`config.mk`:
```
export PLATFORM = asap7
export DESIGN_NAME = quad_enc_gen
export DESIGN_NICKNAME = d
export VERILOG_FILES = /design/src/rtl/quad_enc_gen.sv
export SDC_FILE = /design/constraint.sdc
export NUM_CORES = 1
export LEC_CHECK = 0
export ABC_CLOCK_PERIOD_IN_PS = 1400
export BUFFER_PORTS_ARGS = -buffer_cell BUFx4_ASAP7_75t_R
export CAP_MARGIN = 20
export CORE_MARGIN = 1
export CORE_UTILIZATION = 55
export CORNER = TC
export DETAILED_ROUTE_END_ITERATION = 10
export GPL_TIMING_DRIVEN = 0
export HOLD_SLACK_MARGIN = 5.0
export PLACE_DENSITY_LB_ADDON = 0.3
export SLEW_MARGIN = 20
export SYNTH_ARGS = -nofsm -noshare
export SYNTH_HDL_FRONTEND = slang
export SYNTH_SLANG_ARGS = --single-unit
```
`constraint.sdc`:
```
# times in ps, capacitances in fF
create_clock -name Clk -period 1400 [get_ports Clk]
set_clock_uncertainty 5 [all_clocks]
set_input_delay 210 -clock Clk [delete_from_list [all_inputs] [get_ports Clk]]
set_output_delay 210 -clock Clk [all_outputs]
set_load 5 [all_outputs]
```
`src/rtl/quad_enc_gen.sv`:
```
// quad_enc_gen: quadrature encoder signal generator driven by signed step/period move commands
//   Clk       in   system clock, posedge
//   reset     in   synchronous, active-low reset
//   CmdValid  in   command present
//   CmdReady  out  command can be accepted (registered)
//   CmdSteps  in   signed edge count, >0 forward, <0 reverse
//   CmdPeriod in   Clk cycles between edges, clamped up to MIN_PERIOD
//   Abort     in   stop current command / block acceptance
//   SigA/SigB out  quadrature pair (registered)
//   Busy      out  command in progress
//   Done      out  one-cycle completion pulse
//   Position  out  running signed edge count, wraps
module quad_enc_gen #(
  parameter int CNT_W      = 16,
  parameter int PER_W      = 16,
  parameter int POS_W      = 32,
  parameter int MIN_PERIOD = 2
) (
  input  logic                    Clk,
  input  logic                    reset,
  input  logic                    CmdValid,
  output logic                    CmdReady,
  input  logic signed [CNT_W-1:0] CmdSteps,
  input  logic [PER_W-1:0]        CmdPeriod,
  input  logic                    Abort,
  output logic                    SigA,
  output logic                    SigB,
  output logic                    Busy,
  output logic                    Done,
  output logic signed [POS_W-1:0] Position
);
  typedef enum logic {IDLE, RUN} state_t;
  state_t             state_q, state_d;
  logic               ready_q, ready_d;
  logic               done_q, done_d;
  logic               a_q, a_d, b_q, b_d;
  logic               dir_q, dir_d;
  logic [CNT_W-1:0]   rem_q, rem_d;
  logic [PER_W-1:0]   per_q, per_d;
  logic [PER_W-1:0]   tmr_q, tmr_d;
  logic [POS_W-1:0]   pos_q, pos_d;
  logic [PER_W-1:0]   p;
  logic               accept;
  assign accept   = CmdValid & ready_q & ~Abort;
  assign p        = (CmdPeriod < PER_W'(MIN_PERIOD)) ? PER_W'(MIN_PERIOD) : CmdPeriod;
  assign CmdReady = ready_q;
  assign Busy     = (state_q == RUN);
  assign Done     = done_q;
  assign SigA     = a_q;
  assign SigB     = b_q;
  assign Position = pos_q;
  always_comb begin
    state_d = state_q;
    ready_d = ready_q;
    done_d  = 1'b0;
    a_d     = a_q;
    b_d     = b_q;
    dir_d   = dir_q;
    rem_d   = rem_q;
    per_d   = per_q;
    tmr_d   = tmr_q;
    pos_d   = pos_q;
    if (state_q == IDLE) begin
      if (accept && CmdSteps == '0) begin
        done_d = 1'b1;
      end else if (accept) begin
        state_d = RUN;
        ready_d = 1'b0;
        // unsigned magnitude, so the most negative count still yields 2^(CNT_W-1)
        rem_d   = CmdSteps[CNT_W-1] ? -CmdSteps : CmdSteps;
        dir_d   = ~CmdSteps[CNT_W-1];
        per_d   = p;
        tmr_d   = p - PER_W'(1);
      end
    end else if (Abort) begin
      state_d = IDLE;
      ready_d = 1'b1;
    end else if (tmr_q == '0) begin
      // forward 00->10->11->01, reverse is the mirror; one channel flips per edge
      a_d   = dir_q ? ~b_q : b_q;
      b_d   = dir_q ? a_q : ~a_q;
      pos_d = pos_q + (dir_q ? POS_W'(1) : '1);
      rem_d = rem_q - CNT_W'(1);
      tmr_d = per_q - PER_W'(1);
      if (rem_q == CNT_W'(1)) begin
        state_d = IDLE;
        ready_d = 1'b1;
        done_d  = 1'b1;
      end
    end else begin
      tmr_d = tmr_q - PER_W'(1);
    end
  end
  always_ff @(posedge Clk) begin
    if (!reset) begin
      state_q <= IDLE;
      ready_q <= 1'b1;
      done_q  <= 1'b0;
      a_q     <= 1'b0;
      b_q     <= 1'b0;
      dir_q   <= 1'b0;
      rem_q   <= '0;
      per_q   <= '0;
      tmr_q   <= '0;
      pos_q   <= '0;
    end else begin
      state_q <= state_d;
      ready_q <= ready_d;
      done_q  <= done_d;
      a_q     <= a_d;
      b_q     <= b_d;
      dir_q   <= dir_d;
      rem_q   <= rem_d;
      per_q   <= per_d;
      tmr_q   <= tmr_d;
      pos_q   <= pos_d;
    end
  end
endmodule
```
---- Word-level counts from Yosys, hierarchy flattened ----
Index checks and enable logic that the tools add are counted.
storage, ports and cells
  bits in read-only memories .............. 0
  flip-flop bits (word level) ............. 86
  bits in latches ......................... 0
  memory bits (writable) .................. 0
  memories kept ........................... 0
cells by class
  mux-type cells .......................... 32
  shift operators ......................... 0
  div/mod/pow operators ................... 0
  equality and inequality tests ........... 6
  reductions and logical operators ........ 9
  bitwise logic cells ..................... 8
  multipliers ............................. 0
  add/subtract/negate cells ............... 6
  magnitude comparators ................... 1
operators by type and width
  cell                                                                    count
  16-bit 2-to-1 mux                                                       12
  16-bit by 1-bit subtractor with 16-bit output (second input constant)   4
  32-bit adder                                                            1
  16-bit logical NOT                                                      2
  32-bit 2-to-1 mux                                                       1
  1-bit 2-to-1 mux                                                        19
  16-bit by 1-bit == test with 1-bit output (second input constant)       1
  16-bit by 2-bit < comparator with 1-bit output (second input constant)  1
  16-bit negator                                                          1
  3-bit AND reduction                                                     3
  4-bit AND reduction                                                     2
  3-bit by 2-bit != test with 1-bit output (second input constant)        2
  1-bit inverter                                                          6
  2-bit != test (second input constant)                                   2
  1-bit AND                                                               2
  2-bit by 1-bit != test with 1-bit output (second input constant)        1
  2-bit nonzero test                                                      1
  1-bit logical AND                                                       1

---- Longest topological paths before layout ----
  depth after elaboration ................. 6
  depth in mapped cells ................... 15
  gate-level depth less buffers ........... 10

---- Least setup slack after synthesis ----
No wires, ideal clock.
  kind .................................... register to register
  start point ............................. reg dir_q
  end point ............................... reg pos_q[22] (netlist: Position[22])
  data required time ...................... 1374.7 ps
  slack ................................... 846.0 ps
  cell stages (with the launch flop) ...... 16
  buffers on the path ..................... 5
  library setup time ...................... 20.3 ps
  arrival ................................. 528.7 ps
  cells stage by stage .................... DFFHQNx1 -> BUFx2 -> INVx1 -> BUFx2 -> BUFx2 -> BUFx2 -> BUFx3 -> FAx1 -> INVx1 -> OR5x1 -> OR4x1 -> AO22x1 -> OAI21x1 -> XNOR2x2 -> OAI21x1 -> AND3x1
between the ends
  longest elaborated chain between the ends .. 2
ends and longest elaborated chain
  item                    line  source
  start, declared         37    logic dir_q, dir_d;
  start signal, assigned  112   dir_q <= dir_d;
  32-bit 2-to-1 mux       82    pos_d = pos_q + (dir_q ? POS_W'(1) : '1);
  32-bit adder            82
  end signal, assigned    116   pos_q <= pos_d;
  end, declared           41    logic [POS_W-1:0] pos_q, pos_d;
Every way passes these cells.
A chain may end at the register's enable or synchronous reset.

---- Worst setup path in the final report ----
Ends and elaborated chain as after synthesis.

==> flow_summary_export.csv <==
group,metric,value,unit
outcome,status,"completed",
timing,max_slew_margin,70.7,%
timing,fmaxAchievable,1580,MHz
worst_setup_path,crit_top_cell,"BUFx2",
timing,rsz0062_at_grt,"no",
clocking,holdBufCountCts,0,
clocking,htreeDepth,3,
routing,vias,8105,
worst_setup_path,critPathArrivalTime,684,ps
routing,drt-total-wl,2280,µm
routing,firstDrtPassIters,4,
clocking,clk_pin_slew_worst_paths,25,ps
synth,synth.avg_cell_area,0.119,µm²
power_and_ir_drop,finalPower,191,µW
routing,drt_iter0_markers,183,
clocking,cts-root-buf,"BUFx4",
power_and_ir_drop,pwr-share-clk,24.5,%
final_layout,final_nets,969,
grt,grt_pass1_wl,3540,µm
grt,first_global_vias,7075,
timing,period_minus_slack,635,ps
placed_design,dp_cells,1019,
worst_setup_path,required,1449,ps
synth,yosysTopAreaCellShare,24.8,%
synth,async_flop_share,0,%
power_and_ir_drop,p_comb_share,32.8,%
routing,wl_per_cell,2.20,µm
power_and_ir_drop,max-vdd-ir-drop,0.548,mV
clocking,cts_resized,0,
floorplanning,ioPinCount,73,
synth,synth_cell_types,40,
flow_run,cap_violations,0,
synth,yosys_warnings,1,
clocking,cts_tree,"done",
synth,synth_area_leaders,"DFFHQNx1 (25%), XNOR2x2 (7.1%), AO21x1 (6.5%)",
clocking,cts-buffers-inserted,9,
floorplanning,start_util,56.5,%
synth,synthMostInstantiatedCell,"DFFHQNx1",
timing,fin_tns_setup,0,ps
power_and_ir_drop,p_int,131,µW
power_and_ir_drop,p_sw_share,31.5,%
grt,grt_usage,11.2,%
synth,synthTopCellsByCount,"DFFHQNx1 (86), AO21x1 (75), INVx1 (69)",
routing,antenna_left,0,
clocking,cts.path.max_buffers,2,
worst_setup_path,path_max_fanout,10,
timing,period_share,45.3,%
worst_setup_path,path_class,"reg2reg",
floorplanning,core-area,179,µm²
placed_design,port_buffers,70,
clocking,clk_latency,67,ps
clocking,cts_setup_buffers,0,
placed_design,dpl.hpwl,1690,µm
final_layout,regArea,25.1,µm²
synth,synth-seq-cells,86,
hold_path,hold_path_class,"reg2reg",
clocking,cts.sinks,86,
floorplanning,fp-row-count,49,
grt,grt_max_degree,14,
timing,worst_pin_slew,93.8,ps
synth,yosysTopAreaCell,"DFFHQNx1",
final_layout,finalNonFillerCells,1034,
worst_setup_path,slowest_delay,62,ps
power_and_ir_drop,powerDensity,1700,nW/µm²
timing,slew_viol_final,0,
final_layout,diodes,0,
worst_setup_path,end_kind,"register",
final_layout,multi_input_area,67.2,µm²
synth,netlist_area,101,µm²
routing,drc_errors,0,
floorplanning,dieArea,242,µm²
floorplanning,die-height,15.5,µm
worst_setup_path,critPathSlowestCell,"OR5x1",
synth,yosysSeqAreaShare,24.8,%
timing,hold_viol,0,
power_and_ir_drop,p_leak,0.114,µW
synth,synth_top_flop_cell,"DFFHQNx1",
power_and_ir_drop,p_sw,60.3,µW
worst_setup_path,crit_chain,"BUFx2 > INVx1 > BUFx2 > BUFx2 > BUFx2 > BUFx3 > FAx1 > INVx1 > OR5x1 > OR4x1 > AO22x1 > OAI21x1 > XNOR2x2 > OAI21x1 > AND3x1",
timing,setup-violations-final,0,
worst_setup_path,cp-start-kind,"register",
final_layout,syn_to_final_growth,11.6,%
final_layout,nFillCells,997,
power_and_ir_drop,p_seq_share,42.6,%
routing,viasPerCell,7.84,
timing,whs,60.6,ps
placed_design,gp_congestion,0.598,
synth,syn_inst,851,
grt,overflow,0,
synth,syn_nets,888,
floorplanning,die_x,15.5,µm
final_layout,drive_above_1_share,38.5,%
## worst max-delay path: cells and delay by family (launching register included)
family | cells | cell delay, ps
XOR/XNOR | 1 | 43
adder cells (fa/ha/maj) | 1 | 46
AO/OA/AOI/OAI | 3 | 87
AND/OR/NAND/NOR | 3 | 127
buffers and inverters | 7 | 254
flip-flops | 1 | 52
## logic make-up (layout without fill, tap and decap cells)
group | after synthesis | after routing | synth area share, %
AO/OA/AOI/OAI | 228 | 228 | 24.8
XOR/XNOR | 62 | 62 | 9.88
adder cells (fa/ha/maj) | 1 | 1 | 0.202
buffers and inverters | 141 | 226 | 8.64
flip-flops | 86 | 86 | 24.8
AND/OR/NAND/NOR | 333 | 333 | 31.7
## worst paths after layout
path                                                  end                    from  slack, ps  cells past startpoint
worst min register to register     rem_q[15]$_SDFFE_PN0P_  rem_q[15]$_SDFFE_PN0P_         61                      1
worst max-delay path            Position[22]$_SDFFE_PN0P_      dir_q$_SDFFE_PN0P_        765                     15
worst max register to register  Position[22]$_SDFFE_PN0P_      dir_q$_SDFFE_PN0P_        765                     15
worst min-delay path               rem_q[15]$_SDFFE_PN0P_  rem_q[15]$_SDFFE_PN0P_         61                      1
## cell usage in the layout (no fill, tap or decap), types with 4 or more instances in the layout
cell type and count:
XOR2x2 15, XNOR2x2 45, AND4x1 40, OA211x2 39, NAND3x1 6, OAI21x1 20, BUFx6f 4, AND3x1 42
NAND2x1 58, AND2x2 43, OA21x2 41, OR2x2 14, OR4x1 17, AO21x1 75, AND5x1 18, OAI22x1 5
DFFHQNx1 86, BUFx4 79, AOI221x1 5, AO22x1 5, OR3x1 30, NOR3x1 5, AO221x1 4, NOR2x1 43
BUFx3 9, OR5x1 15, AOI21x1 22, INVx1 69, BUFx2 58
## layout make-up
| type | instances | area share [%] |
|---|---|---|
| inverter | 70 | 2.73 |
| buffer | 71 | 5.01 |
| clock inverter | 2 | 0.129 |
| sequential | 86 | 22.3 |
| clock buffer | 13 | 1.42 |
| timing repair buffer | 70 | 6.34 |
| multi-input combinational | 624 | 59.6 |
| tap | 98 | 2.54 |
## per-stage QoR
step / instance area (µm²) / setup WS [ps] / util [%]
after floorplan: 101 / 846 / -
after global placement: 111 / 779 / 62.1
after detailed placement: 111 / 776 / 62.1
after CTS: 113 / 776 / 63.1
after global routing: 113 / 753 / 63.1
final: 113 / 765 / 63.1
## per-layer routing
layer | up-vias | wire length (µm) | GRT usage, %
M4 | 49 | 245 | 1.76
M2 | 4325 | 836 | 26.7
M6 | 0 | 0 | 0
M1 | 3177 | - | -
M5 | 0 | 60 | 2.89
M3 | 554 | 1130 | 23.0
M7 | - | 0 | 0
## registers in the layout (all words and copies together), names as in the netlist
register and cells:
Busy 1, CmdReady 1, Done 1, Position 32
SigA 1, SigB 1, dir_q 1, per_q 16
rem_q 16, tmr_q 16
## power groups by stage
stage          registers, µW  clock network, µW  logic [µW]
6_report                81.5               46.9        62.8
5_1_grt                 81.7               49.4        65.0
4_1_cts                 81.4               47.3        62.2
3_5_place_dp            84.5                  0        62.0
3_3_place_gp            84.5                  0        61.7
2_1_floorplan           84.0                  0        52.4
(Power assumes the default switching activity.)
